$ cat config.mk
export PLATFORM = ihp-sg13g2
export DESIGN_NAME = pe_multicaster
export DESIGN_NICKNAME = d
export VERILOG_FILES = /design/src/rtl/pe_multicaster.sv
export SDC_FILE = /design/constraint.sdc
export NUM_CORES = 1
export LEC_CHECK = 0
export ABC_AREA = 1
export BUFFER_PORTS_ARGS = -buffer_cell sg13g2_buf_2
export CORE_MARGIN = 17
export CORE_UTILIZATION = 30
export DETAILED_ROUTE_END_ITERATION = 10
export GPL_ROUTABILITY_DRIVEN = 0
export GPL_TIMING_DRIVEN = 0
export HOLD_SLACK_MARGIN = 0.08
export PLACE_DENSITY_LB_ADDON = 0.2
export SETUP_SLACK_MARGIN = 0.15
export SYNTH_ARGS = -nofsm -noshare
export SYNTH_HDL_FRONTEND = slang
export SYNTH_SLANG_ARGS = --single-unit
$ cat constraint.sdc
create_clock -name clk -period 1.7 [get_ports clk]
set_clock_uncertainty 0.2 [all_clocks]
set_input_delay 0.255 -clock clk [delete_from_list [all_inputs] [get_ports clk]]
set_output_delay 0.255 -clock clk [all_outputs]
set_load 0.02 [all_outputs]
$ cat src/rtl/pe_multicaster.sv
// rtl/pe_multicaster.sv - column MultiCaster: tag filter, beat FIFO, PE handshake
//
// Takes tagged {ifmap, fltr, psum} beats from the row bus. A beat whose tag
// equals col_id is buffered and later delivered to the PE. A beat with any
// other tag is consumed and discarded, so it never stalls the bus.
//
// Ports
//   clk, rst_n              clock; asynchronous active-low reset
//   caster_en, kernel_size  start pulse; kernel_size is latched when it fires
//   flush                   abort and empty the buffer
//   col_id, bus_tag         this column's ID; destination tag of the bus beat
//   bus_valid/bus_ready     bus handshake
//   bus_ifmap/fltr/psum     bus beat payload
//   pe_en                   PE enable (high while running)
//   pe_valid/pe_ready       PE handshake on the FIFO head
//   pe_ifmap/fltr/psum      FIFO head payload (zero when pe_valid is low)
//   pe_last                 the head beat closes a kernel window
//   pe_kernel_size          latched kernel_size
//   fifo_count              number of buffered beats
module pe_multicaster #(
    parameter int DATA_WIDTH = 16,
    parameter int NUM_COL    = 4,
    parameter int FIFO_DEPTH = 4,
    localparam int TW = $clog2(NUM_COL),
    localparam int CW = $clog2(FIFO_DEPTH + 1)
) (
    input  logic                    clk,
    input  logic                    rst_n,
    input  logic                    caster_en,
    input  logic [7:0]              kernel_size,
    input  logic                    flush,
    input  logic [TW-1:0]           col_id,
    input  logic [TW-1:0]           bus_tag,
    input  logic                    bus_valid,
    output logic                    bus_ready,
    input  logic [DATA_WIDTH-1:0]   bus_ifmap,
    input  logic [DATA_WIDTH-1:0]   bus_fltr,
    input  logic [2*DATA_WIDTH-1:0] bus_psum,
    output logic                    pe_en,
    output logic                    pe_valid,
    input  logic                    pe_ready,
    output logic [DATA_WIDTH-1:0]   pe_ifmap,
    output logic [DATA_WIDTH-1:0]   pe_fltr,
    output logic [2*DATA_WIDTH-1:0] pe_psum,
    output logic                    pe_last,
    output logic [7:0]              pe_kernel_size,
    output logic [CW-1:0]           fifo_count
);

    localparam int PW = (FIFO_DEPTH > 1) ? $clog2(FIFO_DEPTH) : 1;
    localparam int EW = 4 * DATA_WIDTH;
    localparam logic [PW-1:0] PTR_ONE = PW'(1);
    localparam logic [CW-1:0] CNT_ONE = CW'(1);
    localparam logic [CW-1:0] CNT_FULL = CW'(FIFO_DEPTH);

    typedef enum logic [1:0] {
        S_IDLE  = 2'd0,
        S_RUN   = 2'd1,
        S_FLUSH = 2'd2
    } state_t;

    state_t          state_q, state_d;
    logic [PW-1:0]   wr_ptr_q, rd_ptr_q;
    logic [CW-1:0]   count_q;
    logic [7:0]      win_cnt_q;
    logic [7:0]      ks_q;
    logic [EW-1:0]   mem_q [FIFO_DEPTH];

    logic            full;
    logic            tag_match;
    logic            push;
    logic            pop;
    logic [EW-1:0]   head;

    assign full      = (count_q == CNT_FULL);
    assign tag_match = (bus_tag == col_id);

    // ---------------- FSM: state register ----------------
    always_ff @(posedge clk or negedge rst_n) begin
        if (!rst_n) begin
            state_q <= S_IDLE;
        end else begin
            state_q <= state_d;
        end
    end

    // ---------------- FSM: next state ----------------
    // flush wins over caster_en in every state; a held flush keeps us in FLUSH.
    always_comb begin
        state_d = state_q;
        if (flush) begin
            state_d = S_FLUSH;
        end else begin
            case (state_q)
                S_IDLE:  if (caster_en) state_d = S_RUN;
                S_RUN:   state_d = S_RUN;
                S_FLUSH: state_d = S_IDLE;
                default: state_d = S_IDLE;
            endcase
        end
    end

    // ---------------- FSM: outputs ----------------
    // A full FIFO only back-pressures beats meant for this column; foreign
    // beats are always swallowed so the shared bus keeps moving.
    always_comb begin
        pe_en     = 1'b0;
        bus_ready = 1'b0;
        pe_valid  = 1'b0;
        if (state_q == S_RUN) begin
            pe_en     = 1'b1;
            bus_ready = !full || !tag_match;
            pe_valid  = (count_q != '0);
        end
    end

    assign push = bus_valid && bus_ready && tag_match;
    assign pop  = pe_valid && pe_ready;

    // ---------------- FIFO storage (no reset needed: reads are gated) ----------------
    always_ff @(posedge clk) begin
        if (push) begin
            mem_q[wr_ptr_q] <= {bus_ifmap, bus_fltr, bus_psum};
        end
    end

    // ---------------- pointers, count, window counter ----------------
    always_ff @(posedge clk or negedge rst_n) begin
        if (!rst_n) begin
            wr_ptr_q  <= '0;
            rd_ptr_q  <= '0;
            count_q   <= '0;
            win_cnt_q <= '0;
        end else if (state_q == S_FLUSH) begin
            wr_ptr_q  <= '0;
            rd_ptr_q  <= '0;
            count_q   <= '0;
            win_cnt_q <= '0;
        end else begin
            if (push) wr_ptr_q <= wr_ptr_q + PTR_ONE;
            if (pop)  rd_ptr_q <= rd_ptr_q + PTR_ONE;
            case ({push, pop})
                2'b10:   count_q <= count_q + CNT_ONE;
                2'b01:   count_q <= count_q - CNT_ONE;
                default: count_q <= count_q;
            endcase
            // With kernel_size 0 pe_last never fires and the 8-bit counter
            // simply rolls over at 255.
            if (pop) begin
                win_cnt_q <= pe_last ? 8'd0 : win_cnt_q + 8'd1;
            end
        end
    end

    always_ff @(posedge clk or negedge rst_n) begin
        if (!rst_n) begin
            ks_q <= '0;
        end else if (state_q == S_IDLE && caster_en && !flush) begin
            ks_q <= kernel_size;
        end
    end

    // ---------------- PE side ----------------
    assign head     = mem_q[rd_ptr_q];
    assign pe_ifmap = pe_valid ? head[EW-1 -: DATA_WIDTH]              : '0;
    assign pe_fltr  = pe_valid ? head[2*DATA_WIDTH +: DATA_WIDTH]      : '0;
    assign pe_psum  = pe_valid ? head[2*DATA_WIDTH-1:0]                : '0;
    assign pe_last  = pe_valid && (ks_q != 8'd0) && (win_cnt_q == ks_q - 8'd1);

    assign pe_kernel_size = ks_q;
    assign fifo_count     = count_q;

endmodule

==> report_table.html, run 1 <==
<table>
<tr><th>Metric</th><th>Value</th></tr>
<tr><th colspan="2">Run status</th></tr>
<tr><td>Result of the run</td><td>finished with violations</td></tr>
<tr><td>Violated checks</td><td>negative setup slack</td></tr>
<tr><th colspan="2">Clock network</th></tr>
<tr><td>CTS root buffer</td><td>sg13g2_buf_16</td></tr>
<tr><td>Worst-skew pair later-pin latency</td><td>~0.27 ns</td></tr>
<tr><td>Number of levels the H-tree was split into</td><td>3</td></tr>
<tr><td>Count of clock tree sinks</td><td>approximately 280</td></tr>
<tr><td>Num CTS Buffers</td><td>45</td></tr>
<tr><td>CTS clock-pin slew for the worst setup and hold paths</td><td>0.02 ns</td></tr>
<tr><td>CTS tree</td><td>built</td></tr>
<tr><td>Clock Path Buffers</td><td>3</td></tr>
<tr><th colspan="2">Die</th></tr>
<tr><td>Core area</td><td>0.0814 sq mm</td></tr>
<tr><td>Initial cell density of the core</td><td>30.5%</td></tr>
<tr><td>Top-Level Pins</td><td>around 160</td></tr>
<tr><td>Standard-cell rows</td><td>75</td></tr>
<tr><td>Die Width</td><td>321 um</td></tr>
<tr><td>Die Ht</td><td>approximately 320 um</td></tr>
<tr><td>Number of well taps</td><td>0</td></tr>
<tr><td>Floorplan die area</td><td>approximately 0.10 sq mm</td></tr>
<tr><th colspan="2">Finish</th></tr>
<tr><td>Final nets</td><td>2435</td></tr>
<tr><td>Share of the core filled with cells in the final layout</td><td>52.2%</td></tr>
<tr><td>Proportion of layout cells with a drive suffix above 1</td><td>32.2%</td></tr>
<tr><td>Ant. Diodes</td><td>0</td></tr>
<tr><td>Design area</td><td>0.0425 sq mm</td></tr>
<tr><td>Signed area change from the synthesized netlist to the final layout</td><td>71.3%</td></tr>
<tr><td>Cell Count, Final, Fillers Out</td><td>2357</td></tr>
<tr><th colspan="2">Power</th></tr>
<tr><td>Areal power density over the cells</td><td>400 mW/mm^2</td></tr>
<tr><td>Sw Share</td><td>16.5%</td></tr>
<tr><td>Sequential cell fraction of total power</td><td>56.1%</td></tr>
<tr><td>Leakage dissipation</td><td>roughly 2900 nW</td></tr>
<tr><td>Final Total Pwr</td><td>0.0170 W</td></tr>
<tr><td>Relative contribution of combinational cells to total power</td><td>5.9%</td></tr>
<tr><td>Portion of total power attributed to the clock network</td><td>38.0%</td></tr>
<tr><td>Design internal power</td><td>roughly 0.014 W</td></tr>
<tr><td>Maximum VDD drop</td><td>7.90 mV</td></tr>
<tr><td>Switching power summed over all nets</td><td>0.00280 W</td></tr>
<tr><th colspan="2">Logic synthesis</th></tr>
<tr><td>Post-synth design cell area</td><td>0.0248 sq mm</td></tr>
<tr><td>Post-synthesis cell type with the largest combined area</td><td>sg13g2_dfrbpq_1</td></tr>
<tr><td>Distinct cell type count after synthesis</td><td>24</td></tr>
<tr><td>Leading post-synthesis cells by instance count</td><td>323 x sg13g2_o21ai_1, 285 x sg13g2_nand2_1, 281 x sg13g2_dfrbpq_1</td></tr>
<tr><td>Part of the Yosys area used for sequential elements</td><td>55.5%</td></tr>
<tr><td>Top post-synthesis cells by area</td><td>sg13g2_dfrbpq_1 56%, sg13g2_o21ai_1 12%, sg13g2_nand2_1 8.3%, sg13g2_a21oi_1 5.4%, sg13g2_nand2b_1 4.9%</td></tr>
<tr><td>Count of mapped cells out of synthesis</td><td>1583</td></tr>
<tr><td>Synth warn</td><td>1</td></tr>
<tr><td>Count of state elements after synthesis</td><td>281</td></tr>
<tr><td>Most frequent cell after synthesis</td><td>sg13g2_o21ai_1</td></tr>
<tr><td>Mean instance size in the synthesized netlist</td><td>15.7 sq um</td></tr>
<tr><td>Prevailing post-synth register cell</td><td>sg13g2_dfrbpq_1</td></tr>
<tr><td>Area fraction of the dominant cell type after synthesis</td><td>55.5%</td></tr>
<tr><th colspan="2">Hold path</th></tr>
<tr><td>Number of instances on the worst hold path</td><td>2</td></tr>
<tr><td>Worst Hold Launch</td><td>mem_q[0][16]</td></tr>
<tr><td>Hold endpoint</td><td>mem_q[0][16]</td></tr>
<tr><td>Hold Crit Class</td><td>reg -&gt; reg</td></tr>
<tr><th colspan="2">Worst setup path</th></tr>
<tr><td>R2R Setup Slk</td><td>-0.06 ns</td></tr>
<tr><td>Data arrival time of the worst path</td><td>about 1.4 ns</td></tr>
<tr><td>Nature of the critical path endpoint</td><td>output port</td></tr>
<tr><td>CP Class</td><td>reg -&gt; out</td></tr>
<tr><td>Worst r2r path cells</td><td>15</td></tr>
<tr><td>Critical Path Start Type</td><td>flop</td></tr>
<tr><td>Crit path max fanout</td><td>8</td></tr>
<tr><td>Data required time of the worst path</td><td>1.24 ns</td></tr>
<tr><td>Reg2reg end</td><td>mem_q[0][25]</td></tr>
<tr><td>Crit Reg-Reg Startpoint</td><td>fifo_count[2]</td></tr>
<tr><th colspan="2">Placed design</th></tr>
<tr><td>Placed Instance Area</td><td>between 0.02 and 0.03 sq mm</td></tr>
<tr><td>Placed wire-length estimate</td><td>approximately 50000 um</td></tr>
<tr><td>Post-Place Cells</td><td>2110</td></tr>
<tr><td>Total of buffers placed on input and output ports</td><td>160</td></tr>
<tr><th colspan="2">Drt</th></tr>
<tr><td>Metal4 wirelength from detailed routing</td><td>~1700 um</td></tr>
<tr><td>Routed length on Metal3</td><td>around 32000 um</td></tr>
<tr><td>Routed Metal2 length</td><td>39400 um</td></tr>
<tr><td>Per-cell routed wire length</td><td>31.1 um</td></tr>
<tr><td>Number of DRC markers after the initial detailed-route iteration</td><td>649</td></tr>
<tr><td>Detailed-routing iteration count for the pre-antenna-repair pass</td><td>5</td></tr>
<tr><td>Via count of the routed design</td><td>13000</td></tr>
<tr><td>Post-DRT Antenna Nets</td><td>0</td></tr>
<tr><td>Number of vias per cell after detailed routing</td><td>5.51</td></tr>
<tr><td>Wirelength, routed</td><td>73400 um</td></tr>
<tr><td>Post-route DRC violation count</td><td>0</td></tr>
<tr><th colspan="2">STA</th></tr>
<tr><td>Ratio of final minimum period to clock period</td><td>107%</td></tr>
<tr><td>Final hold slack</td><td>0.0822 ns</td></tr>
<tr><td>Pins over their fanout limit</td><td>0</td></tr>
<tr><td>Shortest clock period the worst path allows after layout</td><td>1.82 ns</td></tr>
<tr><td>Max-slew violation count</td><td>0</td></tr>
<tr><td>Hold Fails Final Rpt</td><td>0</td></tr>
<tr><td>F_max</td><td>between 0.5 and 0.6 GHz</td></tr>
<tr><td>Final setup slack of the worst path</td><td>-0.117 ns</td></tr>
<tr><td>Final count of negative-setup-slack endpoints</td><td>93</td></tr>
<tr><td>Rel. slew slack</td><td>between 80% and 90%</td></tr>
<tr><td>RSZ-0062 raised after global routing</td><td>yes</td></tr>
<tr><td>Slew at the pin closest to its max-slew limit</td><td>0.384 ns</td></tr>
<tr><th colspan="2">GRT</th></tr>
<tr><td>Largest net degree at the start of global routing</td><td>9</td></tr>
<tr><td>Antenna violations before repair</td><td>0</td></tr>
<tr><td>Number of global-route vias before repair</td><td>roughly 13000</td></tr>
<tr><td>Global-route wire length before repair</td><td>between 100000 and 150000 um</td></tr>
<tr><td>Total congestion overflow after global routing</td><td>0</td></tr>
<tr><td>Overall global routing resource usage</td><td>8.56%</td></tr>
<tr><th colspan="2">Flow run</th></tr>
<tr><td>Max-cap violations</td><td>0</td></tr>
</table>
==> kinds of logic (layout without fill, tap and decap cells) <==
family                    count (synthesis)  count (layout)  synth area share [%]
AOI/OAI and AO/OA                       472             472                  17.3
xor gates and xnor gates                 12              12                 0.703
buffers and inverters                   265             784                  8.26
DFF                                     281             281                  55.5
muxes                                     2               2                 0.146
other                                     1             256                0.0293
and+or+nand+nor                         550             550                  18.0
==> power groups by stage <==
stage                     Combinational, W  Clock, W  Sequential [W]
after floorplan                   0.000500         0         0.00957
after global placement            0.000710         0         0.00957
after detailed placement          0.000730         0         0.00958
after CTS                         0.000909   0.00648         0.00951
after global routing               0.00111   0.00674         0.00954
final                             0.000999   0.00645         0.00952
==> stage by stage <==
step,setup WS (ns),setup TNS [ns]
5_1_grt,-0.257,-24.15
4_1_cts,-0.120,-5.57
6_report,-0.117,-2.26
3_5_place_dp,-0.611,-136.84
2_1_floorplan,0.243,0
3_3_place_gp,-0.330,-21.34
==> per-layer routing <==
metal / share of wire, % / track usage, %
Metal2: 54 / 19.9
Metal3: 44 / 14.7
Metal4: 2.3 / 0.0740
Metal5: 0.10 / 0
==> final cells by class <==
| cell class | count | area (sq um) |
|---|---|---|
| buffer | 113 | 3690 |
| clock buffer | 50 | 2270 |
| clock inverter | 1 | 5.44 |
| fill | 4351 | 38900 |
| inverter | 152 | 864 |
| multi-input combinational | 1036 | 9990 |
| sequential | 281 | 13800 |
| tie | 256 | 1860 |
| timing repair buffer | 468 | 10000 |
==> layout by cell type, fill, tap and decap left out, drive strengths merged <==
cell / synthesis / routed
a21oi: 149 / 149
buf: 113 / 556
dfrbpq: 281 / 281
dlygate4sd3: 0 / 75
inv: 152 / 153
mux2: 2 / 2
nand2: 293 / 293
nand2b: 133 / 133
nand3: 77 / 77
nand4: 1 / 1
nor2: 33 / 33
nor2b: 6 / 6
nor3: 6 / 6
nor4: 1 / 1
o21ai: 323 / 323
tiehi: 1 / 256
xnor2: 11 / 11
xor2: 1 / 1
==> worst max path at each step <==
stage,from,to,slack (ns),cells after the start
2_1_floorplan,pe_kernel_size[0],pe_last,0.24,9
5_1_grt,pe_kernel_size[4],pe_last,-0.26,11
4_1_cts,state_q[0],pe_ifmap[11],-0.12,9
3_3_place_gp,rd_ptr_q[0],pe_fltr[3],-0.33,7
3_5_place_dp,fifo_count[0],pe_ifmap[11],-0.61,9
6_report,rd_ptr_q[0],pe_psum[25],-0.12,10
==> repair_timing <==
| item | CTS | global route |
|---|---|---|
| cloned | 0 | 0 |
| gates resized for setup | 637 | 387 |
| setup endpoints to repair | 329 | 330 |
| endpoints found under the hold margin | 270 | 0 |
| pin swaps | 77 | 100 |
| hold buffers | 76 | 0 |
| setup buffers | 44 | 77 |
==> registers in the layout, indices dropped and copies added (netlist names) <==
signal,flops
pe_kernel_size,8
fifo_count,3
wr_ptr_q,2
rd_ptr_q,2
mem_q,256
win_cnt_q,8
state_q,2
==> worst max-delay path, cell delays in order (launching register included) <==
cell	delay, ns
sg13g2_dfrbpq_2	0.18
sg13g2_buf_8	0.09
sg13g2_inv_8	0.04
sg13g2_buf_16	0.07
sg13g2_buf_16	0.09
sg13g2_buf_16	0.09
sg13g2_buf_16	0.08
sg13g2_a21oi_2	0.08
sg13g2_o21ai_1	0.11
sg13g2_a21oi_2	0.15
sg13g2_buf_8	0.11
Power figures use the tool's default switching activity.
==> inputs of run 2 (changes only) <==
--- a/config.mk
+++ b/config.mk
@@ -5,12 +5,10 @@
 export SDC_FILE = /design/constraint.sdc
 export NUM_CORES = 1
 export LEC_CHECK = 0
-export ABC_AREA = 1
 export BUFFER_PORTS_ARGS = -buffer_cell sg13g2_buf_2
 export CORE_MARGIN = 17
 export CORE_UTILIZATION = 30
 export DETAILED_ROUTE_END_ITERATION = 10
-export GPL_ROUTABILITY_DRIVEN = 0
 export GPL_TIMING_DRIVEN = 0
 export HOLD_SLACK_MARGIN = 0.08
 export PLACE_DENSITY_LB_ADDON = 0.2
==> run 2 against run 1 <==
  * Combinational power down 8.6%
  * Critical endpoint is now win_cnt_q[5]
  * Hold slack improved by 0.031 ns
  * Critical path type is now reg -> reg
  * Sequential power shrank 0.5%
  * The run still ends with negative setup slack unresolved
  * Routed wire length fell by 31%
  * Sequential cell count unchanged
  * Core utilization decreased by 4.9 points
  * Via count decreased by 36%
==> report_table.html, run 2 <==
<table>
<tr><th>Metric</th><th>Value</th></tr>
<tr><th colspan="2">Logic synthesis</th></tr>
<tr><td>Synth warn</td><td>1 (unchanged)</td></tr>
<tr><td>Count of state elements after synthesis</td><td>281 (unchanged)</td></tr>
<tr><td>Leading post-synthesis cells by instance count</td><td>281 x sg13g2_dfrbpq_1, 264 x sg13g2_mux2_1, 71 x sg13g2_and2_1</td></tr>
<tr><td>Most frequent cell after synthesis</td><td>sg13g2_dfrbpq_1</td></tr>
<tr><td>Post-synthesis cell type with the largest combined area</td><td>sg13g2_dfrbpq_1</td></tr>
<tr><td>Part of the Yosys area used for sequential elements</td><td>57.8% (+2.3 points)</td></tr>
<tr><td>Count of mapped cells out of synthesis</td><td>854 (-46%)</td></tr>
<tr><td>Prevailing post-synth register cell</td><td>sg13g2_dfrbpq_1</td></tr>
<tr><td>Area fraction of the dominant cell type after synthesis</td><td>57.8% (+2.3 points)</td></tr>
<tr><td>Distinct cell type count after synthesis</td><td>35 (+46%)</td></tr>
<tr><td>Top post-synthesis cells by area</td><td>sg13g2_dfrbpq_1 58%, sg13g2_mux2_1 20%, sg13g2_mux4_1 10%, sg13g2_and2_1 2.7%, sg13g2_buf_16 1.3%</td></tr>
<tr><td>Mean instance size in the synthesized netlist</td><td>27.9 sq um (+78%)</td></tr>
<tr><td>Post-synth design cell area</td><td>0.0238 sq mm (-3.9%)</td></tr>
<tr><th colspan="2">Flow run</th></tr>
<tr><td>Max-cap violations</td><td>0 (unchanged)</td></tr>
<tr><th colspan="2">STA</th></tr>
<tr><td>Final count of negative-setup-slack endpoints</td><td>317 (+240%)</td></tr>
<tr><td>Rel. slew slack</td><td>89.9% (+5.2 points)</td></tr>
<tr><td>RSZ-0062 raised after global routing</td><td>yes</td></tr>
<tr><td>Shortest clock period the worst path allows after layout</td><td>1.85 ns (+0.0350 ns)</td></tr>
<tr><td>Ratio of final minimum period to clock period</td><td>109% (+2.1 points)</td></tr>
<tr><td>Pins over their fanout limit</td><td>0 (unchanged)</td></tr>
<tr><td>Final setup slack of the worst path</td><td>-0.152 ns (-0.0350 ns)</td></tr>
<tr><td>Slew at the pin closest to its max-slew limit</td><td>0.252 ns (-0.132 ns)</td></tr>
<tr><td>Final hold slack</td><td>0.113 ns (+0.0311 ns)</td></tr>
<tr><td>Fin Setup TNS</td><td>-18.59 ns (-16.33 ns)</td></tr>
<tr><td>Hold Fails Final Rpt</td><td>0 (unchanged)</td></tr>
<tr><td>Max-slew violation count</td><td>0 (unchanged)</td></tr>
<tr><td>F_max</td><td>0.540 GHz (-1.9%)</td></tr>
<tr><th colspan="2">Power</th></tr>
<tr><td>Maximum VDD drop</td><td>7.98 mV (+0.96%)</td></tr>
<tr><td>Areal power density over the cells</td><td>452 mW/mm^2 (+13%)</td></tr>
<tr><td>Switching power summed over all nets</td><td>0.00258 W (-8.1%)</td></tr>
<tr><td>Design internal power</td><td>0.0142 W (+0.40%)</td></tr>
<tr><td>Sequential cell fraction of total power</td><td>56.4% (+0.3 points)</td></tr>
<tr><td>Sw Share</td><td>15.3% (-1.2 points)</td></tr>
<tr><td>Final Total Pwr</td><td>0.0168 W (-1.0%)</td></tr>
<tr><td>Portion of total power attributed to the clock network</td><td>38.2% (+0.2 points)</td></tr>
<tr><td>Relative contribution of combinational cells to total power</td><td>5.4% (-0.5 points)</td></tr>
<tr><td>Leakage dissipation</td><td>3010 nW (+4.6%)</td></tr>
<tr><th colspan="2">Worst setup path</th></tr>
<tr><td>CP Class</td><td>reg -&gt; reg</td></tr>
<tr><td>Cells traversed along the worst timing path</td><td>buf_16 -&gt; nor4_2 -&gt; buf_2 -&gt; nand3b_1 -&gt; a221oi_1 -&gt; buf_1 -&gt; buf_1 -&gt; buf_1 -&gt; buf_1 -&gt; buf_1 -&gt; buf_2 -&gt; and3_1 -&gt; buf_8 -&gt; nor4_2</td></tr>
<tr><td>Highest cell delay on the worst timing path</td><td>0.20 ns (+0.02 ns)</td></tr>
<tr><td>Dominant cell type by count on the critical path</td><td>sg13g2_buf_1</td></tr>
<tr><td>Total number of cells along the worst setup path</td><td>14 (+4)</td></tr>
<tr><td>Total buffers and inverters traversed by the critical path</td><td>9 (+2)</td></tr>
<tr><td>Nature of the critical path endpoint</td><td>flop</td></tr>
<tr><td>Crit-path slowest cell</td><td>sg13g2_dfrbpq_2</td></tr>
<tr><td>Crit path max fanout</td><td>7 (-1)</td></tr>
<tr><td>Worst r2r path cells</td><td>14 (-1)</td></tr>
<tr><td>Data arrival time of the worst path</td><td>1.79 ns (+0.43 ns)</td></tr>
<tr><td>Cell family with the largest share of critical-path delay</td><td>buffers and inverters</td></tr>
<tr><td>Critical Path Start Type</td><td>flop</td></tr>
<tr><td>Data required time of the worst path</td><td>1.64 ns (+0.40 ns)</td></tr>
<tr><th colspan="2">GRT</th></tr>
<tr><td>Number of global-route vias before repair</td><td>9423 (-30%)</td></tr>
<tr><td>Largest net degree at the start of global routing</td><td>9 (unchanged)</td></tr>
<tr><td>Global-route wire length before repair</td><td>74500 um (-26%)</td></tr>
<tr><td>Overall global routing resource usage</td><td>6.69% (-1.9 points)</td></tr>
<tr><td>Total congestion overflow after global routing</td><td>0 (unchanged)</td></tr>
<tr><td>Antenna violations before repair</td><td>0 (unchanged)</td></tr>
<tr><th colspan="2">Run status</th></tr>
<tr><td>Violated checks</td><td>negative setup slack</td></tr>
<tr><td>Result of the run</td><td>finished with violations</td></tr>
<tr><th colspan="2">Finish</th></tr>
<tr><td>Flip-flop count of the largest register, all copies and words added</td><td>256 (unchanged)</td></tr>
<tr><td>Leading cell types in the layout, fill and taps excluded</td><td>275 x sg13g2_dfrbpq_1, 264 x sg13g2_mux2_1, 256 x sg13g2_tiehi, 160 x sg13g2_buf_16, 124 x sg13g2_buf_2</td></tr>
<tr><td>Final nets</td><td>1628 (-33%)</td></tr>
<tr><td>Signed area change from the synthesized netlist to the final layout</td><td>56.2%</td></tr>
<tr><td>Design area</td><td>0.0372 sq mm (-12%)</td></tr>
<tr><td>Register bank with the most flops</td><td>mem_q</td></tr>
<tr><td>Cell Count, Final, Fillers Out</td><td>1550 (-34%)</td></tr>
<tr><td>Most common library cell in the layout ignoring fill and taps</td><td>sg13g2_dfrbpq_1</td></tr>
<tr><td>Ant. Diodes</td><td>0 (unchanged)</td></tr>
<tr><td>Proportion of layout cells with a drive suffix above 1</td><td>29.5% (-2.6 points)</td></tr>
<tr><th colspan="2">Placed design</th></tr>
<tr><td>Placed Instance Area</td><td>0.0275 sq mm (-4.8%)</td></tr>
<tr><td>Placed wire-length estimate</td><td>36200 um (-28%)</td></tr>
<tr><td>Total of buffers placed on input and output ports</td><td>160 (unchanged)</td></tr>
<tr><td>Post-Place Cells</td><td>1324 (-37%)</td></tr>
<tr><td>Last weighted congestion value of the routability-driven placer</td><td>0.499</td></tr>
<tr><th colspan="2">Drt</th></tr>
<tr><td>Via count of the routed design</td><td>8265 (-36%)</td></tr>
<tr><td>Post-route DRC violation count</td><td>0 (unchanged)</td></tr>
<tr><td>Metal4 wirelength from detailed routing</td><td>144 um (-91%)</td></tr>
<tr><td>Wirelength, routed</td><td>50700 um (-31%)</td></tr>
<tr><td>Number of vias per cell after detailed routing</td><td>5.33 (-3.1%)</td></tr>
<tr><td>Per-cell routed wire length</td><td>32.7 um (+5.2%)</td></tr>
<tr><td>Number of DRC markers after the initial detailed-route iteration</td><td>252 (-61%)</td></tr>
<tr><td>Routed length on Metal3</td><td>23400 um (-28%)</td></tr>
<tr><td>Post-DRT Antenna Nets</td><td>0 (unchanged)</td></tr>
<tr><td>Detailed-routing iteration count for the pre-antenna-repair pass</td><td>4 (-1)</td></tr>
<tr><td>Routed Metal2 length</td><td>27200 um (-31%)</td></tr>
<tr><th colspan="2">Die</th></tr>
<tr><td>Top-Level Pins</td><td>161 (unchanged)</td></tr>
<tr><td>Standard-cell rows</td><td>74 (-1.3%)</td></tr>
<tr><td>Core area</td><td>0.0787 sq mm (-3.3%)</td></tr>
<tr><td>Floorplan die area</td><td>0.0997 sq mm (-3.5%)</td></tr>
<tr><td>Die Width</td><td>316 um (-1.8%)</td></tr>
<tr><td>Initial cell density of the core</td><td>30.3% (-0.19 points)</td></tr>
<tr><td>Number of well taps</td><td>0 (unchanged)</td></tr>
<tr><td>Die Ht</td><td>316 um (-1.8%)</td></tr>
<tr><th colspan="2">Clock network</th></tr>
<tr><td>Count of clock tree sinks</td><td>281 (unchanged)</td></tr>
<tr><td>Number of levels the H-tree was split into</td><td>3 (unchanged)</td></tr>
<tr><td>Clock Path Buffers</td><td>3 (unchanged)</td></tr>
<tr><td>CTS tree</td><td>built</td></tr>
<tr><td>CTS clock-pin slew for the worst setup and hold paths</td><td>0.03 ns (about the same)</td></tr>
<tr><td>Num CTS Buffers</td><td>45 (unchanged)</td></tr>
<tr><td>CTS root buffer</td><td>sg13g2_buf_16</td></tr>
<tr><td>Worst-skew pair later-pin latency</td><td>0.27 ns (about the same)</td></tr>
<tr><th colspan="2">Hold path</th></tr>
<tr><td>Hold Crit Class</td><td>reg -&gt; reg</td></tr>
<tr><td>Number of instances on the worst hold path</td><td>1 (-1)</td></tr>
</table>
run 2: through the flow:
step / setup WS [ns] / utilization [%]
5_1_grt: -0.320 / 47.2
3_3_place_gp: -0.560 / 34.5
4_1_cts: -0.191 / 44.8
2_1_floorplan: 0.168 / -
6_report: -0.152 / 47.2
3_5_place_dp: -1.00 / 35.0
run 2: kinds of logic after synthesis:
logic type	synth area share [%]
and+or+nand+nor	5.95
buffers and inverters	4.12
xor gates and xnor gates	1.04
DFF	57.8
muxes	30.4
AOI/OAI and AO/OA	0.587
other	0.0305
run 2: power groups by stage:
| stage | Clock [W] | Sequential, W | Combinational [W] |
|---|---|---|---|
| 6_report | 0.00642 | 0.00947 | 0.000913 |
| 3_3_place_gp | 0 | 0.00954 | 0.000742 |
| 2_1_floorplan | 0 | 0.00953 | 0.000528 |
| 4_1_cts | 0.00650 | 0.00947 | 0.000894 |
| 5_1_grt | 0.00677 | 0.00950 | 0.000995 |
| 3_5_place_dp | 0 | 0.00954 | 0.000750 |
run 2: worst reg2reg max path, delay by kind of cell (launching register included):
family | cells | stage delay (ns)
buf+inv | 9 | 0.72
simple gates | 4 | 0.41
flops | 1 | 0.20
compound gates | 1 | 0.19
run 2: cell type report:
type | instances | area [sq um]
fillers | 4231 | 41500
flip-flops and latches | 281 | 13800
multi-input cells | 504 | 9150
repair buffers | 390 | 8010
clock buffers | 50 | 2270
plain buffers | 64 | 2080
tie cells | 256 | 1860
inverters | 4 | 21.8
clock inverters | 1 | 5.44
run 2: path summary, 6_finish.rpt:
path / start / end / slack, ns
worst max-delay path: pe_kernel_size[0] / win_cnt_q[5] / -0.15
worst min-delay path: mem_q[3][35] / mem_q[3][35] / 0.11
worst max register to register: pe_kernel_size[0] / win_cnt_q[5] / -0.15
worst min register to register: mem_q[3][35] / mem_q[3][35] / 0.11
max in group asynchronous: rst_n / win_cnt_q[2] / 0.80
min in group asynchronous: rst_n / win_cnt_q[7] / 0.13
run 2: what timing repair did:
action	4_1_cts	5_1_grt
endpoints found under the setup margin	327	334
hold buffers	74	0
pin swaps	15	15
setup buffers	66	35
gates resized for setup	399	130
endpoints found under the hold margin	266	0
run 2: metal layers:
metal / up-vias / share of wire (%) / global-route usage [%]
Metal2: 3686 / 54 / 15.8
Metal4: 0 / 0.28 / 0
Metal5: - / 0 / 0
Metal3: 29 / 46 / 11.4
Metal1: 4550 / - / -
==> inputs of run 3 (changes only) <==
--- a/config.mk
+++ b/config.mk
@@ -7,7 +7,7 @@
 export LEC_CHECK = 0
 export BUFFER_PORTS_ARGS = -buffer_cell sg13g2_buf_2
 export CORE_MARGIN = 17
-export CORE_UTILIZATION = 30
+export CORE_UTILIZATION = 52
 export DETAILED_ROUTE_END_ITERATION = 10
 export GPL_TIMING_DRIVEN = 0
 export HOLD_SLACK_MARGIN = 0.08
==> run 3 against run 2 <==
  * The run still ends with negative setup slack unresolved
  * Sequential share of layout area rose by 1.1 points
  * Register-to-register slack got worse by 0.16 ns
  * First-iteration DRC count rose by 73%
  * Routed wire length down 4.6%
  * Critical endpoint is now fifo_count[1]
  * Worst setup slack worse by 0.16 ns
  * Final area decreased by 2.8%
  * Critical path depth is 5 higher
  * Global-route usage rose by 3.2 points
  * Power is 3.0% lower
  * Combinational power up 3.5%
  * Clock power down 8.6%
==> report_table.html, run 3 (synthesized netlist as in run 2, its figures left out) <==
<table>
<tr><th>Metric</th><th>Value</th></tr>
<tr><th colspan="2">Worst setup path</th></tr>
<tr><td>Nature of the critical path endpoint</td><td>flop</td></tr>
<tr><td>Highest cell delay on the worst timing path</td><td>0.18 ns (-0.02 ns)</td></tr>
<tr><td>Cell family with the largest share of critical-path delay</td><td>buffers and inverters</td></tr>
<tr><td>Data required time of the worst path</td><td>1.68 ns (+0.04 ns)</td></tr>
<tr><td>Dominant cell type by count on the critical path</td><td>sg13g2_buf_1</td></tr>
<tr><td>Total buffers and inverters traversed by the critical path</td><td>13 (+4)</td></tr>
<tr><td>R2R Setup Slk</td><td>-0.31 ns (-0.16 ns)</td></tr>
<tr><td>Crit-path slowest cell</td><td>sg13g2_dfrbpq_2</td></tr>
<tr><td>CP Class</td><td>reg -&gt; reg</td></tr>
<tr><td>Crit path max fanout</td><td>8 (+1)</td></tr>
<tr><td>Critical Path Start Type</td><td>flop</td></tr>
<tr><td>Cells traversed along the worst timing path</td><td>nor2b_2 -&gt; buf_1 -&gt; buf_2 -&gt; buf_2 -&gt; buf_2 -&gt; buf_2 -&gt; buf_1 -&gt; buf_1 -&gt; buf_1 -&gt; buf_1 -&gt; buf_1 -&gt; buf_1 -&gt; buf_2 -&gt; nand3b_1 -&gt; buf_4 -&gt; and3_1 -&gt; mux2_1 -&gt; xnor2_1 -&gt; nor2_1</td></tr>
<tr><td>Data arrival time of the worst path</td><td>1.99 ns (+0.20 ns)</td></tr>
<tr><th colspan="2">Power</th></tr>
<tr><td>Leakage dissipation</td><td>1000 nW (-67%)</td></tr>
<tr><td>Areal power density over the cells</td><td>451 mW/mm^2 (-0.22%)</td></tr>
<tr><td>Maximum VDD drop</td><td>4.21 mV (-47%)</td></tr>
<tr><th colspan="2">Clock network</th></tr>
<tr><td>CTS clock-pin slew for the worst setup and hold paths</td><td>0.03 ns (about the same)</td></tr>
<tr><td>Num CTS Buffers</td><td>45 (unchanged)</td></tr>
<tr><td>CTS tree</td><td>built</td></tr>
<tr><td>Number of levels the H-tree was split into</td><td>3 (unchanged)</td></tr>
<tr><td>Count of clock tree sinks</td><td>281 (unchanged)</td></tr>
<tr><td>Clock Path Buffers</td><td>3 (unchanged)</td></tr>
<tr><td>Worst-skew pair later-pin latency</td><td>0.31 ns (+0.04 ns)</td></tr>
<tr><td>CTS root buffer</td><td>sg13g2_buf_8</td></tr>
<tr><th colspan="2">Finish</th></tr>
<tr><td>Leading cell types in the layout, fill and taps excluded</td><td>273 x sg13g2_dfrbpq_1, 264 x sg13g2_mux2_1, 256 x sg13g2_tiehi, 142 x sg13g2_buf_2, 135 x sg13g2_buf_16</td></tr>
<tr><td>Ant. Diodes</td><td>0 (unchanged)</td></tr>
<tr><td>Signed area change from the synthesized netlist to the final layout</td><td>51.8%</td></tr>
<tr><td>Proportion of layout cells with a drive suffix above 1</td><td>27.9% (-1.6 points)</td></tr>
<tr><td>Number of filler cells placed in the layout</td><td>1438 (-66%)</td></tr>
<tr><td>Register bank with the most flops</td><td>mem_q</td></tr>
<tr><td>Flip-flop count of the largest register, all copies and words added</td><td>256 (unchanged)</td></tr>
<tr><td>Most common library cell in the layout ignoring fill and taps</td><td>sg13g2_dfrbpq_1</td></tr>
<tr><td>Final nets</td><td>1637 (+0.55%)</td></tr>
<tr><th colspan="2">Die</th></tr>
<tr><td>Number of well taps</td><td>0 (unchanged)</td></tr>
<tr><td>Die Ht</td><td>248 um (-21%)</td></tr>
<tr><td>Top-Level Pins</td><td>161 (unchanged)</td></tr>
<tr><td>Core area</td><td>0.0452 sq mm (-43%)</td></tr>
<tr><td>Initial cell density of the core</td><td>52.7% (+22 points)</td></tr>
<tr><td>Standard-cell rows</td><td>56 (-24%)</td></tr>
<tr><td>Die Width</td><td>248 um (-21%)</td></tr>
<tr><td>Floorplan die area</td><td>0.0615 sq mm (-38%)</td></tr>
<tr><th colspan="2">Placed design</th></tr>
<tr><td>DP Worst Slack</td><td>-0.813 ns (+0.189 ns)</td></tr>
<tr><td>Total of buffers placed on input and output ports</td><td>160 (unchanged)</td></tr>
<tr><td>Last weighted congestion value of the routability-driven placer</td><td>0.507 (+1.7%)</td></tr>
<tr><td>Placed wire-length estimate</td><td>32600 um (-9.7%)</td></tr>
<tr><th colspan="2">GRT</th></tr>
<tr><td>Overall global routing resource usage</td><td>9.91% (+3.2 points)</td></tr>
<tr><td>Global-route wire length before repair</td><td>70600 um (-5.3%)</td></tr>
<tr><td>Total congestion overflow after global routing</td><td>0 (unchanged)</td></tr>
<tr><td>Antenna violations before repair</td><td>0 (unchanged)</td></tr>
<tr><td>Largest net degree at the start of global routing</td><td>9 (unchanged)</td></tr>
<tr><td>Number of global-route vias before repair</td><td>9385 (-0.40%)</td></tr>
<tr><th colspan="2">Drt</th></tr>
<tr><td>Number of DRC markers after the initial detailed-route iteration</td><td>437 (+73%)</td></tr>
<tr><td>Per-cell routed wire length</td><td>31.0 um (-5.2%)</td></tr>
<tr><td>Detailed-routing iteration count for the pre-antenna-repair pass</td><td>4 (unchanged)</td></tr>
<tr><td>Post-DRT Antenna Nets</td><td>0 (unchanged)</td></tr>
<tr><td>Via count of the routed design</td><td>8721 (+5.5%)</td></tr>
<tr><td>Metal4 wirelength from detailed routing</td><td>823 um (+470%)</td></tr>
<tr><td>Routed Metal2 length</td><td>27300 um (+0.35%)</td></tr>
<tr><td>Wirelength, routed</td><td>48400 um (-4.6%)</td></tr>
<tr><td>Routed length on Metal3</td><td>20200 um (-13%)</td></tr>
<tr><td>Post-route DRC violation count</td><td>0 (unchanged)</td></tr>
<tr><td>Number of vias per cell after detailed routing</td><td>5.59 (+4.9%)</td></tr>
<tr><th colspan="2">STA</th></tr>
<tr><td>F_max</td><td>0.497 GHz (-8.0%)</td></tr>
<tr><td>Ratio of final minimum period to clock period</td><td>118% (+9.5 points)</td></tr>
<tr><td>Final setup slack of the worst path</td><td>-0.313 ns (-0.161 ns)</td></tr>
<tr><td>Slew at the pin closest to its max-slew limit</td><td>0.254 ns (+0.00197 ns)</td></tr>
<tr><td>Final count of negative-setup-slack endpoints</td><td>326 (+2.8%)</td></tr>
<tr><td>Max-slew violation count</td><td>0 (unchanged)</td></tr>
<tr><td>Final hold slack</td><td>0.114 ns (+0.000804 ns)</td></tr>
<tr><td>Shortest clock period the worst path allows after layout</td><td>2.01 ns (+0.161 ns)</td></tr>
<tr><td>Pins over their fanout limit</td><td>0 (unchanged)</td></tr>
<tr><td>Rel. slew slack</td><td>89.9% (about the same)</td></tr>
<tr><td>Hold Fails Final Rpt</td><td>0 (unchanged)</td></tr>
<tr><td>RSZ-0062 raised after global routing</td><td>yes</td></tr>
<tr><th colspan="2">Run status</th></tr>
<tr><td>Result of the run</td><td>finished with violations</td></tr>
<tr><td>Violated checks</td><td>negative setup slack</td></tr>
<tr><th colspan="2">Hold path</th></tr>
<tr><td>Hold Crit Class</td><td>reg -&gt; reg</td></tr>
<tr><th colspan="2">Flow run</th></tr>
<tr><td>Max-cap violations</td><td>0 (unchanged)</td></tr>
</table>
==> run 3: cell count changes in the layout (fill, tap and decap cells not counted), moves of 2 or more <==
cell and delta:
sg13g2_dfrbpq_2 +2, sg13g2_dfrbpq_1 -2, sg13g2_buf_16 -25, sg13g2_buf_4 +9, sg13g2_buf_2 +18, sg13g2_and2_1 +14
sg13g2_and2_2 -14, sg13g2_buf_1 +21, sg13g2_buf_8 -14
==> run 3: metal layers <==
metal	vias to the layer above	GRT usage, %	share of wire [%]
Metal5	-	0	0
Metal4	0	0	1.7
Metal3	136	15.4	42
Metal2	4006	25.2	56
Metal1	4579	-	-
==> run 3: timing repair <==
item / 4_1_cts / 5_1_grt
hold endpoints to repair: 266 / 0
setup buffers: 59 / 50
hold buffers: 74 / 0
resized for setup: 336 / 119
pin swaps: 30 / 10
setup endpoints to repair: 320 / 329
==> run 3: worst paths after layout <==
kind / start / depth (start not counted) / to
worst max-delay path: state_q[0] / 19 / fifo_count[1]
worst min-delay path: mem_q[2][13] / 1 / mem_q[2][13]
worst max register to register: state_q[0] / 19 / fifo_count[1]
worst min register to register: mem_q[2][13] / 1 / mem_q[2][13]
max in group asynchronous: rst_n / 3 / fifo_count[1]
min in group asynchronous: rst_n / 3 / pe_kernel_size[1]
==> run 3: cell type report <==
cell class                      instances  area (sq um)  share of cell area (%)
Sequential cell                       281         13800                    38.1
Clock buffer                           50          2070                    5.73
Buffer                                 64          2060                    5.69
Multi-Input combinational cell        504          9130                    25.3
Timing Repair Buffer                  399          7210                    20.0
Inverter                                4          21.8                  0.0602
Tie cell                              256          1860                    5.14
Clock inverter                          1          5.44                  0.0151
==> run 3: worst register-to-register path, stage by stage, from the launching register on <==
cell,delay (ns)
sg13g2_dfrbpq_2,0.18
sg13g2_nor2b_2,0.10
sg13g2_buf_1,0.07
sg13g2_buf_2,0.08
sg13g2_buf_2,0.08
sg13g2_buf_2,0.07
sg13g2_buf_2,0.06
sg13g2_buf_1,0.06
sg13g2_buf_1,0.07
sg13g2_buf_1,0.06
sg13g2_buf_1,0.06
sg13g2_buf_1,0.06
sg13g2_buf_1,0.06
sg13g2_buf_2,0.08
sg13g2_nand3b_1,0.08
sg13g2_buf_4,0.11
sg13g2_and3_1,0.09
sg13g2_mux2_1,0.13
sg13g2_xnor2_1,0.11
sg13g2_nor2_1,0.06
==> run 3: through the flow <==
step | setup TNS (ns) | utilization, % | instances | power [W] | cell area (sq um)
after floorplan | 0 | - | 1109 | 0.0101 | 25700
after global placement | -16.64 | 60.0 | 1269 | 0.0103 | 27100
after detailed placement | -145.10 | 60.9 | 1325 | 0.0103 | 27500
after CTS | -9.86 | 75.5 | 1509 | 0.0163 | 34200
after global routing | -73.00 | 79.9 | 1559 | 0.0167 | 36100
final | -40.02 | 79.9 | 1559 | 0.0163 | 36100
==> run 3: power breakdown <==
part	switching, W	internal [W]
registers	0.000125	0.00936
logic	0.000355	0.000590
clock network	0.00199	0.00388
total	0.00247	0.0138
